**src/rtl/fuzzy_aggregator_seq.sv**
```systemverilog
// Sequential fuzzy-rule aggregator: walks the latched rules one per cycle,
// accumulating clipped weights and floor(w*g/100) terms, then publishes clamped Q1.15 sums.
module fuzzy_aggregator_seq #(
    parameter int unsigned N_RULES = 9,
    parameter int unsigned W_W     = 16,
    parameter int unsigned W_G     = 8
) (
    input  logic                     clk,
    input  logic                     rst,
    input  logic                     start,
    input  logic [N_RULES-1:0]       rule_mask,
    input  logic [N_RULES*W_W-1:0]   w_flat,
    input  logic [N_RULES*W_G-1:0]   g_flat,
    output logic                     busy,
    output logic                     done,
    output logic [15:0]              S_w,
    output logic [15:0]              S_wg,
    output logic                     sat_w,
    output logic                     sat_wg
);

    localparam int unsigned IDX_W  = (N_RULES > 1) ? $clog2(N_RULES) : 1;
    localparam int unsigned ACC_W  = W_W + $clog2(N_RULES) + 1;
    localparam int unsigned PROD_W = W_W + W_G;

    localparam logic [W_W-1:0]    W_MAX     = W_W'(16'h7FFF);
    localparam logic [W_G-1:0]    G_MAX     = W_G'(100);
    localparam logic [ACC_W-1:0]  ACC_CLAMP = ACC_W'(16'h7FFF);
    localparam logic [IDX_W-1:0]  IDX_LAST  = IDX_W'(N_RULES - 1);
    localparam logic [PROD_W-1:0] DIV_100   = PROD_W'(100);

    typedef enum logic [1:0] {
        ST_IDLE,
        ST_ACC,
        ST_PUBLISH
    } state_t;

    state_t              r_state;
    state_t              w_state_nxt;

    logic [N_RULES-1:0]  r_mask;
    logic [W_W-1:0]      r_w [N_RULES];
    logic [W_G-1:0]      r_g [N_RULES];
    logic [IDX_W-1:0]    r_idx;
    logic [ACC_W-1:0]    r_acc_w;
    logic [ACC_W-1:0]    r_acc_wg;

    logic                r_done;
    logic [15:0]         r_s_w;
    logic [15:0]         r_s_wg;
    logic                r_sat_w;
    logic                r_sat_wg;

    logic                w_accept;
    logic                w_last;
    logic                w_en;
    logic [W_W-1:0]      w_w_sel;
    logic [W_G-1:0]      w_g_sel;
    logic [W_W-1:0]      w_w_clip;
    logic [W_G-1:0]      w_g_clip;
    logic [PROD_W-1:0]   w_prod;
    logic [PROD_W-1:0]   w_term;

    assign w_accept = (r_state == ST_IDLE) && start;
    assign w_last   = (r_idx == IDX_LAST);

    // Per-rule term for the rule currently addressed by r_idx
    always_comb begin
        w_en     = r_mask[r_idx];
        w_w_sel  = r_w[r_idx];
        w_g_sel  = r_g[r_idx];
        w_w_clip = (w_w_sel > W_MAX) ? W_MAX : w_w_sel;
        w_g_clip = (w_g_sel > G_MAX) ? G_MAX : w_g_sel;
        w_prod   = PROD_W'(w_w_clip) * PROD_W'(w_g_clip);
        w_term   = w_prod / DIV_100;
    end

    always_ff @(posedge clk) begin
        if (rst) begin
            r_state <= ST_IDLE;
        end else begin
            r_state <= w_state_nxt;
        end
    end

    always_comb begin
        w_state_nxt = r_state;
        case (r_state)
            ST_IDLE:    if (start) w_state_nxt = ST_ACC;
            ST_ACC:     if (w_last) w_state_nxt = ST_PUBLISH;
            ST_PUBLISH: w_state_nxt = ST_IDLE;
            default:    w_state_nxt = ST_IDLE;
        endcase
    end

    // Operand snapshot; only reloaded on an accepted start
    always_ff @(posedge clk) begin
        if (!rst && w_accept) begin
            r_mask <= rule_mask;
            for (int unsigned i = 0; i < N_RULES; i++) begin
                r_w[i] <= w_flat[i*W_W +: W_W];
                r_g[i] <= g_flat[i*W_G +: W_G];
            end
        end
    end

    always_ff @(posedge clk) begin
        if (rst) begin
            r_idx    <= '0;
            r_acc_w  <= '0;
            r_acc_wg <= '0;
            r_done   <= 1'b0;
            r_s_w    <= '0;
            r_s_wg   <= '0;
            r_sat_w  <= 1'b0;
            r_sat_wg <= 1'b0;
        end else begin
            r_done <= 1'b0;
            case (r_state)
                ST_IDLE: begin
                    if (start) begin
                        r_idx    <= '0;
                        r_acc_w  <= '0;
                        r_acc_wg <= '0;
                    end
                end
                ST_ACC: begin
                    if (w_en) begin
                        r_acc_w  <= r_acc_w + ACC_W'(w_w_clip);
                        r_acc_wg <= r_acc_wg + ACC_W'(w_term);
                    end
                    if (!w_last) begin
                        r_idx <= r_idx + 1'b1;
                    end
                end
                ST_PUBLISH: begin
                    r_s_w    <= (r_acc_w > ACC_CLAMP) ? 16'h7FFF : r_acc_w[15:0];
                    r_s_wg   <= (r_acc_wg > ACC_CLAMP) ? 16'h7FFF : r_acc_wg[15:0];
                    r_sat_w  <= (r_acc_w > ACC_CLAMP);
                    r_sat_wg <= (r_acc_wg > ACC_CLAMP);
                    r_done   <= 1'b1;
                end
                default: ;
            endcase
        end
    end

    assign busy   = (r_state != ST_IDLE);
    assign done   = r_done;
    assign S_w    = r_s_w;
    assign S_wg   = r_s_wg;
    assign sat_w  = r_sat_w;
    assign sat_wg = r_sat_wg;

endmodule

```
**config.mk**
```make
export PLATFORM = ihp-sg13g2
export DESIGN_NAME = fuzzy_aggregator_seq
export DESIGN_NICKNAME = d
export VERILOG_FILES = /design/src/rtl/fuzzy_aggregator_seq.sv
export SDC_FILE = /design/constraint.sdc
export NUM_CORES = 1
export LEC_CHECK = 0
export BUFFER_PORTS_ARGS = -buffer_cell sg13g2_buf_4
export CORE_MARGIN = 22
export CORE_UTILIZATION = 60
export CTS_CLUSTER_SIZE = 5
export DETAILED_ROUTE_END_ITERATION = 6
export PLACE_DENSITY_LB_ADDON = 0.12
export SLEW_MARGIN = 20
export SYNTH_ARGS = -nofsm -noshare
export SYNTH_HDL_FRONTEND = slang
export SYNTH_SLANG_ARGS = --single-unit
```
**constraint.sdc**
```tcl
create_clock -name clk -period 14.6 [get_ports clk]
set_input_delay 0 -clock clk [delete_from_list [all_inputs] [get_ports clk]]
set_output_delay 0 -clock clk [all_outputs]
set_load 0.02 [all_outputs]
```
**ihp-sg13g2_excerpts/config.mk**
```make
# Some lines of ihp-sg13g2/config.mk
# A value set with ?= is a default, which the design's own settings replace.
export DONT_USE_CELLS += \
sg13g2_lgcp_1 \
sg13g2_sighold \
sg13g2_slgcp_1 \
sg13g2_dfrbp_2
export IO_PLACER_V ?= Metal2
export IO_PLACER_H ?= Metal3
export MIN_ROUTING_LAYER    ?= Metal2
export MAX_ROUTING_LAYER    ?= Metal5
```
**ihp-sg13g2_excerpts/tech.lef**
```lef
# Some lines of ihp-sg13g2/lef/sg13g2_tech.lef
LAYER Metal2
  TYPE ROUTING ;
  DIRECTION VERTICAL ;
  PITCH 0.48 ;
  WIDTH 0.20 ;
END Metal2
LAYER Metal3
  TYPE ROUTING ;
  DIRECTION HORIZONTAL ;
  PITCH 0.42 ;
  WIDTH 0.20 ;
END Metal3
LAYER Metal4
  TYPE ROUTING ;
  DIRECTION VERTICAL ;
  PITCH 0.48 ;
  WIDTH 0.20 ;
END Metal4
LAYER Metal5
  TYPE ROUTING ;
  DIRECTION HORIZONTAL ;
  PITCH 0.42 ;
  WIDTH 0.20 ;
END Metal5
# Some lines of ihp-sg13g2/lef/sg13g2_stdcell.lef
SITE CoreSite
  CLASS CORE ;
  SIZE 0.48 BY 3.78 ;
END CoreSite
```
**ihp-sg13g2_excerpts/setRC.tcl**
```tcl
# Some lines of ihp-sg13g2/setRC.tcl
# kohm/um and pF/um, for estimates until the routed wires are extracted.
set_layer_rc -layer Metal2 -resistance 2.53519E-03 -capacitance 1.69121E-04
set_layer_rc -layer Metal3 -resistance 1.54329E-03 -capacitance 1.82832E-04
set_layer_rc -layer Metal4 -resistance 6.31424E-04 -capacitance 1.66454E-04
set_layer_rc -layer Metal5 -resistance 6.84051E-04 -capacitance 8.57431E-05
set_wire_rc -signal -resistance 2.07259E-03 -capacitance 1.73072E-04
set_wire_rc -clock -resistance 2.48603E-03 -capacitance 1.44812E-04
```
**ihp-sg13g2_excerpts/cells.lib**
```liberty
/* Excerpt of the cell library that the flow read, with its values unchanged. It holds, for a
   selection of cell families, the type with the most instances after synthesis of the first run.
   Some cells of the worst setup path after synthesis of the first run are included. Delay tables
   are given for some arcs of that path. The other tables are samples, cut to their first index
   points. Everything else is left out. */
/* ihp-sg13g2/lib/sg13g2_stdcell_typ_1p20V_25C.lib */
library (sg13g2_stdcell_typ_1p20V_25C) {
  delay_model : table_lookup;
  capacitive_load_unit (1,pf);
  leakage_power_unit : "1pW";
  time_unit : "1ns";
  voltage_unit : "1V";
  nom_temperature : 25;
  nom_voltage : 1.2;
  operating_conditions (sg13g2_stdcell_typ_1p20V_25C) {
    process : 1;
    temperature : 25;
    voltage : 1.2;
  }
  power_lut_template (POWER_7x7ds1) {
    variable_1 : input_transition_time;
    variable_2 : total_output_net_capacitance;
  }
  lu_table_template (TIMING_DELAY_7x7ds1) {
    variable_1 : input_net_transition;
    variable_2 : total_output_net_capacitance;
  }
  power_lut_template (passive_POWER_7x1ds1) {
    variable_1 : input_transition_time;
  }
  cell (sg13g2_a21oi_1) {
    area : 9.072;
    pin (Y) {
      direction : "output";
      function : "!((A1*A2)+B1)";
      timing () {
        related_pin : "A2";
        timing_sense : negative_unate;
        timing_type : combinational;
        cell_rise (TIMING_DELAY_7x7ds1) {
          index_1 ("0.0186, 0.0966, 0.174, 0.3294, 0.6408, 1.263, 2.5074");
          index_2 ("0.001, 0.0234, 0.039, 0.0648, 0.108, 0.18, 0.3");
          values ( \
            "0.0549455, 0.186451, 0.276798, 0.42621, 0.675843, 1.09195, 1.7847", \
            "0.0831245, 0.219637, 0.310125, 0.459486, 0.709508, 1.12567, 1.81979", \
            "0.100136, 0.247476, 0.338835, 0.488364, 0.738427, 1.15533, 1.84734", \
            "0.12236, 0.296557, 0.393826, 0.546295, 0.796906, 1.21322, 1.90683", \
            "0.149599, 0.375366, 0.487611, 0.654506, 0.914106, 1.33362, 2.02739", \
            "0.180584, 0.486707, 0.627909, 0.826543, 1.11728, 1.56075, 2.26428", \
            "0.221985, 0.635455, 0.826465, 1.08257, 1.43728, 1.94731, 2.70578" \
          );
        }
      }
    }
    pin (A1) {
      direction : "input";
      capacitance : 0.00301392;
      rise_capacitance : 0.00298592;
      fall_capacitance : 0.00304192;
    }
    pin (A2) {
      direction : "input";
      capacitance : 0.00304949;
      rise_capacitance : 0.00309582;
      fall_capacitance : 0.00300316;
    }
    pin (B1) {
      direction : "input";
      capacitance : 0.00287829;
      rise_capacitance : 0.0029488;
      fall_capacitance : 0.00280779;
    }
  }
  cell (sg13g2_buf_16) {
    area : 45.36;
    pin (X) {
      direction : "output";
      function : "A";
      timing () {
        related_pin : "A";
        timing_sense : positive_unate;
        timing_type : combinational;
        cell_fall (TIMING_DELAY_7x7ds1) {
          index_1 ("0.0186, 0.0966, 0.174, 0.3294, 0.6408, 1.263, 2.5074");
          index_2 ("0.001, 0.3744, 0.624, 1.0368, 1.728, 2.88, 4.8");
          values ( \
            "0.0631229, 0.12956, 0.165312, 0.223308, 0.320019, 0.480939, 0.749005", \
            "0.100157, 0.167888, 0.203552, 0.261638, 0.358405, 0.519348, 0.78702", \
            "0.124746, 0.194519, 0.230303, 0.288416, 0.385101, 0.546034, 0.813954", \
            "0.160312, 0.234926, 0.270804, 0.328902, 0.425571, 0.586231, 0.854067", \
            "0.208986, 0.292811, 0.329244, 0.386726, 0.482565, 0.643289, 0.910704", \
            "0.26891, 0.367907, 0.406347, 0.464199, 0.560185, 0.719694, 0.985989", \
            "0.346639, 0.465055, 0.50836, 0.569306, 0.66554, 0.826143, 1.0922" \
          );
        }
      }
    }
    pin (A) {
      direction : "input";
      capacitance : 0.0170499;
      rise_capacitance : 0.0173358;
      fall_capacitance : 0.016764;
    }
  }
  cell (sg13g2_dfrbpq_1) {
    area : 48.9888;
    cell_leakage_power : 510.516;
    pin (Q) {
      direction : "output";
      function : "IQ";
    }
    pin (CLK) {
      direction : "input";
      capacitance : 0.00276968;
      rise_capacitance : 0.00296935;
      fall_capacitance : 0.00253673;
      internal_power () {
        rise_power (passive_POWER_7x1ds1) {
          index_1 ("0.0186, 0.0966, 0.174");
          values ( \
            "0.0110468, 0.0106605, 0.0106869" \
          );
        }
      }
    }
    pin (D) {
      direction : "input";
      capacitance : 0.00141962;
      rise_capacitance : 0.00140953;
      fall_capacitance : 0.00142972;
    }
    pin (RESET_B) {
      direction : "input";
      capacitance : 0.00508666;
      rise_capacitance : 0.00509659;
      fall_capacitance : 0.00507838;
    }
    ff (IQ,IQN) {
      clear : "RESET_B'";
      clocked_on : "CLK";
      next_state : "D";
    }
  }
  cell (sg13g2_mux2_1) {
    area : 18.144;
    cell_leakage_power : 246.339;
    pin (X) {
      direction : "output";
      function : "(!S*A0)+(S*A1)";
      internal_power () {
        related_pin : "S";
        rise_power (POWER_7x7ds1) {
          index_1 ("0.0186, 0.0966");
          index_2 ("0.001, 0.0234, 0.039");
          values ( \
            "0.00907677, 0.00945737, 0.00948487", \
            "0.00898543, 0.00934673, 0.00940513" \
          );
        }
      }
    }
    pin (A0) {
      direction : "input";
      capacitance : 0.00278055;
      rise_capacitance : 0.00282301;
      fall_capacitance : 0.00273808;
    }
    pin (A1) {
      direction : "input";
      capacitance : 0.00288461;
      rise_capacitance : 0.0029269;
      fall_capacitance : 0.00284232;
    }
    pin (S) {
      direction : "input";
      capacitance : 0.00505031;
      rise_capacitance : 0.00509659;
      fall_capacitance : 0.00500403;
    }
  }
  cell (sg13g2_nor2_1) {
    area : 7.2576;
    cell_leakage_power : 82.9235;
    pin (Y) {
      direction : "output";
      function : "!(A+B)";
    }
    pin (A) {
      direction : "input";
      capacitance : 0.00304068;
      rise_capacitance : 0.00301218;
      fall_capacitance : 0.00306918;
    }
    pin (B) {
      direction : "input";
      capacitance : 0.00291906;
      rise_capacitance : 0.00299277;
      fall_capacitance : 0.00284534;
    }
  }
  cell (sg13g2_nor2_2) {
    area : 10.8864;
    pin (Y) {
      direction : "output";
      function : "!(A+B)";
      timing () {
        related_pin : "B";
        timing_sense : negative_unate;
        timing_type : combinational;
        cell_rise (TIMING_DELAY_7x7ds1) {
          index_1 ("0.0186, 0.0966, 0.174, 0.3294, 0.6408, 1.263, 2.5074");
          index_2 ("0.001, 0.0234, 0.039, 0.0648, 0.108, 0.18, 0.3");
          values ( \
            "0.0310609, 0.0993172, 0.144975, 0.219761, 0.344584, 0.552478, 0.899323", \
            "0.0515849, 0.133242, 0.179925, 0.255235, 0.380412, 0.588677, 0.935714", \
            "0.062146, 0.161613, 0.212425, 0.289809, 0.415365, 0.623506, 0.970105", \
            "0.0767924, 0.204997, 0.266687, 0.354271, 0.486423, 0.696637, 1.04305", \
            "0.0960221, 0.26652, 0.346924, 0.456857, 0.612191, 0.839146, 1.19266", \
            "0.121341, 0.34647, 0.454533, 0.599503, 0.797765, 1.07213, 1.46405", \
            "0.153764, 0.45101, 0.594452, 0.790402, 1.05603, 1.41106, 1.90204" \
          );
        }
      }
    }
    pin (A) {
      direction : "input";
      capacitance : 0.00580332;
      rise_capacitance : 0.0057576;
      fall_capacitance : 0.00584904;
    }
    pin (B) {
      direction : "input";
      capacitance : 0.00560432;
      rise_capacitance : 0.00575112;
      fall_capacitance : 0.00545751;
    }
  }
  cell (sg13g2_o21ai_1) {
    area : 9.072;
    cell_leakage_power : 126.64;
    pin (Y) {
      direction : "output";
      function : "!((A1+A2)*B1)";
    }
    pin (A1) {
      direction : "input";
      capacitance : 0.00337155;
      rise_capacitance : 0.00346418;
      fall_capacitance : 0.00327892;
    }
    pin (A2) {
      direction : "input";
      capacitance : 0.0033406;
      rise_capacitance : 0.00352754;
      fall_capacitance : 0.00315366;
    }
    pin (B1) {
      direction : "input";
      capacitance : 0.00320963;
      rise_capacitance : 0.00329962;
      fall_capacitance : 0.00311964;
    }
  }
}
```
Cells and area after synthesis of the first run, for the excerpt's cell types

Cells by type:

| cell             | number | total area (sq um) |
|---|---|---|
| mux2_1           | 317    | 5,751.6 |
| nor2_1           | 311    | 2,257.1 |
| dfrbpq_1         | 310    | 15,186.5 |
| o21ai_1          | 254    | 2,304.3 |
| a21oi_1          | 154    | 1,397.1 |
| nor2_2           | 14     | 152.4 |
| buf_16           | 9      | 408.2 |
| other types (40) | 1,770  | 19,782.9 |
| all cells        | 3,139  | 47,240.2 |

Cell delays on the worst setup path before layout of the first run

OpenSTA, ideal clock, no wires.

Path type: register to register
Clock arrival at the launching flip-flop: 0.0000 ns

Arcs:

| cell           | timing arc | edges      | slew at the input (ns) | fanout | load capacitance (pF) | cell delay (ns) |
|---|---|---|---|---|---|---|
| dfrbpq_1       | CLK->Q     | rise->rise | 0.0000                 | 1      | 0.0173                | 0.1948 |
| buf_16         | A->X       | rise->rise | 0.0798                 | 4      | 0.0543                | 0.0962 |
| buf_16         | A->X       | rise->rise | 0.0300                 | 10     | 0.0699                | 0.0752 |
| mux4_1         | S0->X      | rise->fall | 0.0317                 | 1      | 0.0055                | 0.2176 |
| nor2_2         | B->Y       | fall->rise | 0.0460                 | 1      | 0.0026                | 0.0435 |
| or3_2          | A->X       | rise->rise | 0.0343                 | 1      | 0.0087                | 0.0957 |
| buf_8          | A->X       | rise->rise | 0.0338                 | 5      | 0.0143                | 0.0685 |
| a22oi_1        | B1->Y      | rise->fall | 0.0215                 | 1      | 0.0084                | 0.0713 |
| buf_8          | A->X       | fall->fall | 0.0759                 | 7      | 0.0400                | 0.1043 |
| buf_16         | A->X       | fall->fall | 0.0322                 | 10     | 0.0512                | 0.0785 |
| buf_8          | A->X       | fall->fall | 0.0259                 | 10     | 0.0409                | 0.0806 |
| nor4_1         | B->Y       | fall->rise | 0.0310                 | 2      | 0.0081                | 0.1991 |
| (+74 left out) | -          | -          | -                      | -      | -                     | - |
| a221oi_1       | A2->Y      | rise->fall | 0.1208                 | 2      | 0.0063                | 0.1212 |
| o21ai_1        | A1->Y      | fall->rise | 0.0929                 | 3      | 0.0118                | 0.1712 |
| a21oi_2        | A2->Y      | rise->fall | 0.1538                 | 3      | 0.0091                | 0.1028 |
| nor3_1         | C->Y       | fall->rise | 0.0644                 | 1      | 0.0035                | 0.0926 |
| o21ai_1        | A2->Y      | rise->fall | 0.0903                 | 2      | 0.0058                | 0.0835 |
| a21oi_1        | A2->Y      | fall->rise | 0.0562                 | 1      | 0.0035                | 0.0832 |
| o21ai_1        | A1->Y      | rise->fall | 0.0588                 | 1      | 0.0059                | 0.0818 |
| a21oi_2        | A1->Y      | fall->rise | 0.0577                 | 4      | 0.0126                | 0.0904 |
| nand3_1        | C->Y       | rise->fall | 0.0816                 | 1      | 0.0036                | 0.0938 |
| buf_4          | A->X       | fall->fall | 0.0583                 | 5      | 0.0165                | 0.0924 |
| or3_1          | B->X       | fall->fall | 0.0290                 | 1      | 0.0060                | 0.1486 |
| a21oi_2        | A2->Y      | fall->rise | 0.0436                 | 1      | 0.0014                | 0.0610 |

Arrival: 10.4750 ns
Required time: 14.4750 ns
Path slack: 4.0001 ns

==> impl_metrics.ini, run 1 <==
[status]
status = complete, but fails checks
violations = fanout limit

[worst_hold_path]
hold_path_class = input pin to flop
hold_depth = 3

[die]
start_util_pct = 60.25
std_cell_rows = 74
tap_cells = 0
fp.dieArea_sq_mm = 0.1054
die_y_um = 324.6
core_area_sq_mm = 0.07841
io_pins = 264
dieWidth_um = 324.6

[route]
wl_metal2_um = 62160
wl_per_cell_um = 33.13
viasPerCell = 6.985
wl_metal3_um = 51140
drt_wl_total_um = 127100
first_pass_iters = 5
dr_wl_metal4_um = 13350
via_count = 26810
ant_nets = 0
drt_iter0_markers = 2499
drc_errors = 0

[grt]
gr-total-overflow = 0
grt_max_degree = 17
track_usage_pct = 15.24
grt_pass1_wl_um = 190100
antenna_found_initial = 1
grt_pass1_vias = 26000

[timing]
period_share_pct = 93.72
fanout_violations = 1
fmax_mhz = 73.08
setup_viol = 0
clock_skew_ns = 0.01516
hold_viol_final = 0
period_needed_ns = 13.68
worstMarginPinSlew_ns = 0.8498
slew_viol_final = 0
final.setup.tns_ns = 0
slew_headroom_pct = 66.11
finalWorstSetupSlack_ns = 0.9164

[cells_and_area]
final_cells = 3838
insertedDiodeCount = 0
area_growth_pct = 22.39
num-nets-final = 4066
drive_above_1_share_pct = 12.06
fillCellCount = 3047

[worst_setup_path]
cp-end-kind = flop
slowest_stage = nor4_1
reg2regPathDepth = 77
required_ns = 14.79
cp_common_cell = o21ai_1
critPathArrivalTime_ns = 13.87
critical_path.max_fanout = 8
cpLargestDelayFamily = compound AO/OA/AOI/OAI gates
critPathMaxStageDelay_ns = 0.72
cp_num_buf_inv = 10
startpoint_type = flop
worstSetupPathType = flop to flop
cp.depth = 77

[synthesis]
synth_compound_area_share_pct = 14.79
synth_comb_area_leader = simple AND/OR/NAND/NOR gates
netlist_area_sq_mm = 0.04724
synthCells = 3139
synth_top_cell_by_area = dfrbpq_1
ys_seq_area_share_pct = 32.15
avgSynthCellArea_sq_um = 15.05
ys_ff_latch = 310
yosysUniqueCellTypes = 47
synth-xor-area-share_pct = 5.469
synth_mux_area_share_pct = 14.52
ys.warnings.count = 15
synth_top_area_share_pct = 32.15
yosys.area_share.simple_pct = 23.05
synthTopCellsByArea = dfrbpq_1, mux2_1, o21ai_1, nor2_1, xnor2_1

[placement]
place_hpwl_um = 84180
dp_slack_ns = 0.7516
gp_congestion = 0.6025
dp.cells = 3506
portBuffers = 261

[cts]
tritoncts = done
cts_made_buffers = 79
cts_sinks = 310
htreeDepth = 4
cts.path.max_buffers = 3
clock-root-buffer = buf_16
clkTransAtPathRegs_ns = 0.02
clk_latency_ns = 0.32

[run]
cap_violations = 0
==> tightest hold or removal path, cell delays in order <==
cell           delay, ns
dlygate4sd3_1       0.36
buf_4               0.08
mux2_1              0.10
==> synth_stat cells, drive strengths merged <==
master	count
buf	382
nor2	325
mux2	319
dfrbpq	310
o21ai	254
nand2	252
a21oi	177
xnor2	134
nor3	117
and2	91
nand3	91
a21o	82
a22oi	82
a221oi	70
inv	66
nor4	51
xor2	44
nand4	38
nand2b	36
or3	33
or2	31
and3	30
nor2b	29
mux4	28
nand3b	24
and4	23
or4	18
tiehi	1
tielo	1
==> per-stage QoR <==
| step | hold slack (ns) | utilization [%] | area (sq um) |
|---|---|---|---|
| 2_1_floorplan | 0.1313 | - | 49490 |
| 3_3_place_gp | 0.1944 | 64.05 | 50220 |
| 3_5_place_dp | 0.1953 | 64.05 | 50220 |
| 4_1_cts | 0.02452 | 73.42 | 57570 |
| 5_1_grt | 0.1750 | 73.74 | 57820 |
| 6_report | 0.2542 | 73.74 | 57820 |
==> registers in the layout, indices dropped and copies added (netlist names), 2 cells and up, named ones only <==
signal    cells
r_w         144
r_g          72
r_acc_w      21
r_acc_wg     21
S_w          15
S_wg         15
r_mask        9
r_idx         4
r_state       2
==> final timing paths <==
path | startpoint | end | slack, ns
worst min register to register | sat_wg$_SDFFE_PP0P_ | sat_wg$_SDFFE_PP0P_ | 0.32
worst min-delay path | w_flat[76] | r_w[4][12]$_DFFE_PP_ | 0.25
worst max-delay path | flop | r_acc_wg[19]$_SDFFE_PP0P_ | 0.92
worst max register to register | flop | r_acc_wg[19]$_SDFFE_PP0P_ | 0.92
==> what timing repair did <==
item | CTS | global route
endpoints found under the hold margin | 225 | 5
endpoints found under the setup margin | 0 | 11
hold buffers | 225 | 2
setup buffers | 0 | 24
gates resized for setup | 0 | 8
==> cells in the final DEF (no fill, tap or decap), types with 63 or more instances in the layout <==
cell,Yosys,final
mux2_1,317,317
nor2_1,311,311
dfrbpq_1,310,310
tiehi,1,310
buf_4,59,262
o21ai_1,254,254
nand2_1,234,234
dlygate4sd3_1,0,227
buf_1,186,190
a21oi_1,154,153
xnor2_1,134,134
nor3_1,110,110
nand3_1,91,91
and2_1,90,90
a22oi_1,82,82
buf_16,9,81
a21o_1,79,79
a221oi_1,70,70
inv_1,63,63
==> final cells by class <==
class                   count  area (sq um)  share of cell area [%]
inverters                  66         364.7                  0.6307
flip-flops and latches    310         15190                   26.26
clock buffers              81          3674                   6.354
multi-input cells        2379         27340                   47.29
repair buffers            690          8989                   15.55
tie cells                 312          2264                   3.916
==> routing by layer <==
metal   up-vias  track usage (%)  part of all wire [%]
Metal3     1683            21.75                    40
Metal5        -           0.1126                  0.39
Metal2    12760            38.98                    49
Metal4       42            2.158                    10
Metal1    12320                -                     -
==> cell families after synthesis <==
group / count (synthesis)
DFF: 310
and+or+nand+nor: 1189
other: 2
xor gates and xnor gates: 178
muxes: 347
buffers and inverters: 448
AOI/OAI and AO/OA: 665
Power of run 1 is left out: the tool's default activity adds up to more than one toggle a clock period on the data nets, which glitch-free logic cannot reach.
==> run 2, diff against run 1 <==
--- a/config.mk
+++ b/config.mk
@@ -6,10 +6,11 @@
 export NUM_CORES = 1
 export LEC_CHECK = 0
 export BUFFER_PORTS_ARGS = -buffer_cell sg13g2_buf_4
-export CORE_MARGIN = 22
+export CORE_MARGIN = 18
 export CORE_UTILIZATION = 60
 export CTS_CLUSTER_SIZE = 5
 export DETAILED_ROUTE_END_ITERATION = 6
+export MAX_ROUTING_LAYER = Metal4
 export PLACE_DENSITY_LB_ADDON = 0.12
 export SLEW_MARGIN = 20
 export SYNTH_ARGS = -nofsm -noshare
==> run 2 against run 1 <==
The flow still finishes with violations (fanout limit). Sequential share of layout area barely moved. Routed wire length about the same. Via count shrank 0.15%. Worst setup slack improved by 0.074 ns. Clock skew grew 0.0056 ns. Hold slack lost 0.23 ns. Register-to-register slack better by 0.07 ns. Non-clock buffer count down 6. Maximum frequency is 0.54% higher. Largest cell class unchanged. Highest routed layer is now Metal4.
==> impl_metrics.ini, run 2 (synthesis results as in run 1) <==
[die]
io_pins = 264
tap_cells = 0
die_y_um = 316.6
fp.dieArea_sq_mm = 0.1002
dieWidth_um = 316.6
std_cell_rows = 73
start_util_pct = 61.08
core_area_sq_mm = 0.07735

[route]
drt_wl_total_um = 127200
drc_errors = 0
first_pass_iters = 5
ant_nets = 0
viasPerCell = 6.985
drt_iter0_markers = 2352
wl_per_cell_um = 33.18
via_count = 26770

[worst_setup_path]
critPathArrivalTime_ns = 13.79
startpoint_type = flop
required_ns = 14.78
slowest_stage = nor4_2
critical_path.max_fanout = 8
cp-end-kind = flop
worstSetupPathType = flop to flop
cp_common_cell = o21ai_1
critPathMaxStageDelay_ns = 0.33
cpLargestDelayFamily = compound AO/OA/AOI/OAI gates
cp_num_buf_inv = 9

[grt]
grt_pass1_wl_um = 191700
track_usage_pct = 22.44
grt_max_degree = 17
grt_pass1_vias = 26140
gr-total-overflow = 0
antenna_found_initial = 0

[timing]
setup_viol = 0
hold_viol_final = 0
slew_headroom_pct = 68.33
slew_viol_final = 0
fanout_violations = 1
worstMarginPinSlew_ns = 0.7942
clock_skew_ns = 0.02077
fmax_mhz = 73.48
period_share_pct = 93.22
final.setup.tns_ns = 0
period_needed_ns = 13.61

[cells_and_area]
largest_register_ffs = 144
num-nets-final = 4060
area_growth_pct = 22.23
insertedDiodeCount = 0
final_cell_mix = mux2_1, nor2_1, dfrbpq_1, tiehi, buf_4
regMostFlops = r_w
final_common_cell = mux2_1
reg_top3 = r_w: 144 flops, r_g: 72 flops
drive_above_1_share_pct = 11.98

[cts]
tritoncts = done
htreeDepth = 4
cts_made_buffers = 79
cts_sinks = 310
clkTransAtPathRegs_ns = 0.02
clk_latency_ns = 0.32
clock-root-buffer = buf_16
cts.path.max_buffers = 3

[run]
cap_violations = 0

[status]
status = complete, but fails checks
violations = fanout limit

[placement]
gp_congestion = 0.7412
portBuffers = 261
place_hpwl_um = 83460

[worst_hold_path]
hold_path_class = input pin to flop
==> run 2: cell types whose count changed in the layout (fill, tap and decap cells not counted), sizes merged <==
cell | previous run | this run
buf | 544 | 540
dlygate4sd3 | 227 | 225
==> run 2: routing by layer <==
| metal | share of wire, % | vias up | global-route usage, % | wire (um) |
|---|---|---|---|---|
| Metal5 | 0 | - | - | 0 |
| Metal3 | 40 | 1623 | 23.17 | 50860 |
| Metal4 | 10 | 0 | 2.851 | 12960 |
| Metal1 | - | 12310 | - | - |
| Metal2 | 50 | 12840 | 41.11 | 63340 |
==> run 2: cell type report <==
class | instances | area [sq um]
Clock buffer | 81 | 3674
Fill cell | 2972 | 19610
Inverter | 66 | 364.7
Multi-Input combinational cell | 2379 | 27330
Sequential cell | 310 | 15190
Tie cell | 312 | 2264
Timing Repair Buffer | 684 | 8923
==> run 2: stage by stage <==
step	setup WS (ns)	cell area [sq um]	utilization, %	instances	hold WS, ns
detailed placement	0.6478	50190	64.89	3502	0.1948
global placement	1.423	50190	64.89	3502	0.1949
finish	0.9906	57750	74.65	3832	0.02432
global route	-0.02336	57750	74.65	3832	0.01074
floorplan	4.000	49490	-	3449	0.1313
CTS	0.5150	57540	74.39	3808	0.001633
==> run 2: worst paths after layout <==
path                         from                         to  slack (ns)  depth (start not counted)
max                          flop  r_acc_wg[20]$_SDFFE_PP0P_        0.99                         77
min                           rst   r_acc_wg[1]$_SDFFE_PP0P_        0.02                          3
max reg2reg                  flop  r_acc_wg[20]$_SDFFE_PP0P_        0.99                         77
min reg2reg  S_wg[6]$_SDFFE_PP0P_       S_wg[6]$_SDFFE_PP0P_        0.32                          2
==> run 2: worst register-to-register path, delay by kind of cell (launching register included) <==
kind,cells,stage delay (ns)
AO/OA/AOI/OAI,36,5.57
XOR/XNOR,8,1.62
buffers and inverters,9,2.04
flip-flops,1,0.25
AND/OR/NAND/NOR,24,3.99
==> run 2: timing repair <==
item	CTS	global route
endpoints found under the setup margin	0	13
setup buffers	0	24
gates resized for setup	0	8
hold buffers	225	0
endpoints found under the hold margin	225	0
Power of run 2 is left out for the same reason.
==> run 3, diff against run 2 <==
--- a/config.mk
+++ b/config.mk
@@ -5,13 +5,14 @@
 export SDC_FILE = /design/constraint.sdc
 export NUM_CORES = 1
 export LEC_CHECK = 0
+export ABC_CLOCK_PERIOD_IN_PS = 14600
 export BUFFER_PORTS_ARGS = -buffer_cell sg13g2_buf_4
 export CORE_MARGIN = 18
 export CORE_UTILIZATION = 60
 export CTS_CLUSTER_SIZE = 5
 export DETAILED_ROUTE_END_ITERATION = 6
-export MAX_ROUTING_LAYER = Metal4
 export PLACE_DENSITY_LB_ADDON = 0.12
+export REMOVE_ABC_BUFFERS = 1
 export SLEW_MARGIN = 20
 export SYNTH_ARGS = -nofsm -noshare
 export SYNTH_HDL_FRONTEND = slang
==> run 3 against run 2 <==
The flow still finishes with violations (fanout limit). Non-clock buffer count unchanged. Worst setup slack better by 0.058 ns. Clock-buffer cell count up 1. Clock skew up 0.0055 ns. Critical path depth down 5. Hold slack better by 0.23 ns. Global-route usage down 6.4 points. First-iteration DRC count up 5.7%. Sequential share of layout area about the same.
==> impl_metrics.ini, run 3 (synthesis results as in run 1) <==
[die]
std_cell_rows = 73
start_util_pct = 61.08
dieWidth_um = 316.6
io_pins = 264
fp.dieArea_sq_mm = 0.1002
die_y_um = 316.6
core_area_sq_mm = 0.07735
tap_cells = 0

[worst_setup_path]
critical_path.max_fanout = 8
critPathArrivalTime_ns = 13.75
worstSetupPathType = flop to flop
cp_common_cell = o21ai_1
slowest_stage = nand4_1
cp-end-kind = flop
required_ns = 14.80
critPathMaxStageDelay_ns = 0.41
startpoint_type = flop

[route]
viasPerCell = 6.995
first_pass_iters = 5
drt_wl_total_um = 125600
ant_nets = 0
wl_per_cell_um = 32.75
drc_errors = 0
via_count = 26820
drt_iter0_markers = 2485

[cts]
htreeDepth = 4
clk_latency_ns = 0.33
cts.path.max_buffers = 3
cts_made_buffers = 80
cts_sinks = 310
tritoncts = done
clkTransAtPathRegs_ns = 0.02
clock-root-buffer = buf_16

[grt]
track_usage_pct = 16.03
antenna_found_initial = 0
top_usage_layer = Metal2
grt_pass1_wl_um = 188500
gr-total-overflow = 0
grtUsagemetal3_pct = 22.70
grt_max_degree = 17
grt_pass1_vias = 25690
grtUsagemetal2_pct = 41.09
metal4_usage_pct = 2.409

[cells_and_area]
num-nets-final = 4061
final_common_cell = mux2_1
drive_above_1_share_pct = 12.02
final_cell_mix = mux2_1, nor2_1, dfrbpq_1, tiehi, buf_4
area_growth_pct = 22.35
insertedDiodeCount = 0
regMostFlops = r_w
regArea_sq_mm = 0.01519
fillCellCount = 2989
reg_top3 = r_w: 144 flops, r_g: 72 flops
largest_register_ffs = 144
fin_area_sq_mm = 0.05780
multiInputGateArea_sq_mm = 0.02733

[timing]
slew_headroom_pct = 71.61
clock_skew_ns = 0.02628
period_share_pct = 92.82
fanout_violations = 1
hold_viol_final = 0
final.setup.tns_ns = 0
worstMarginPinSlew_ns = 0.7119
period_needed_ns = 13.55
setup_viol = 0
timing.hold.ws_ns = 0.2570
slew_viol_final = 0
rsz0062_at_grt = false
fmax_mhz = 73.79

[placement]
place_hpwl_um = 83570
postPlaceCellArea_sq_mm = 0.05020
gp_congestion = 0.5913
portBuffers = 261

[status]
violations = fanout limit
status = complete, but fails checks

[worst_hold_path]
hold_path_class = input pin to flop
min_from = w_flat[9]

[run]
cap_violations = 0
==> run 3: cell types whose count changed in the layout (fill, tap and decap cells not counted), sizes merged <==
cell,delta
dlygate4sd3,+2
inv,+2
buf,-1
==> run 3: final cells by class <==
cell class,count,share of cell area (%)
clock inverters,2,0.01883
tie cells,312,3.917
clock buffers,82,6.397
repair buffers,684,15.49
multi-input cells,2379,47.28
inverters,66,0.6309
flip-flops and latches,310,26.27
==> run 3: timing repair <==
action | 4_1_cts | 5_1_grt
setup buffers | 0 | 21
gates resized for setup | 0 | 3
endpoints found under the hold margin | 226 | 8
hold buffers | 226 | 1
setup endpoints to repair | 0 | 10
==> run 3: layer usage <==
| layer | vias up | wire, um |
|---|---|---|
| Metal4 | 45 | 13230 |
| Metal1 | 12320 | - |
| Metal3 | 1663 | 49520 |
| Metal5 | - | 328 |
| Metal2 | 12800 | 62520 |
==> run 3: path summary, 6_finish.rpt <==
path	depth (start not counted)	endpoint	slack [ns]
setup / recovery	72	r_acc_wg[19]$_SDFFE_PP0P_	1.05
hold / removal	3	r_w[0][9]$_DFFE_PP_	0.26
setup reg to reg	72	r_acc_wg[19]$_SDFFE_PP0P_	1.05
hold reg to reg	2	S_wg[10]$_SDFFE_PP0P_	0.31
==> run 3: per-stage QoR <==
step / cells / setup WS (ns) / utilization (%)
after floorplan: 3067 / 0.4628 / -
after global placement: 3503 / 1.420 / 64.90
after detailed placement: 3503 / 0.7792 / 64.90
after CTS: 3813 / 0.6928 / 74.46
after global routing: 3835 / 0.007319 / 74.73
final: 3835 / 1.048 / 74.73
==> run 3: worst max-delay path, delay by kind of cell, from the launching register on <==
family          cells  cell delay [ns]
flops               1             0.32
xor+xnor            5             0.93
simple gates       24             4.57
buf+inv             6             1.31
mux                 3             0.76
compound gates     34             5.54
Power of run 3 is left out for the same reason.
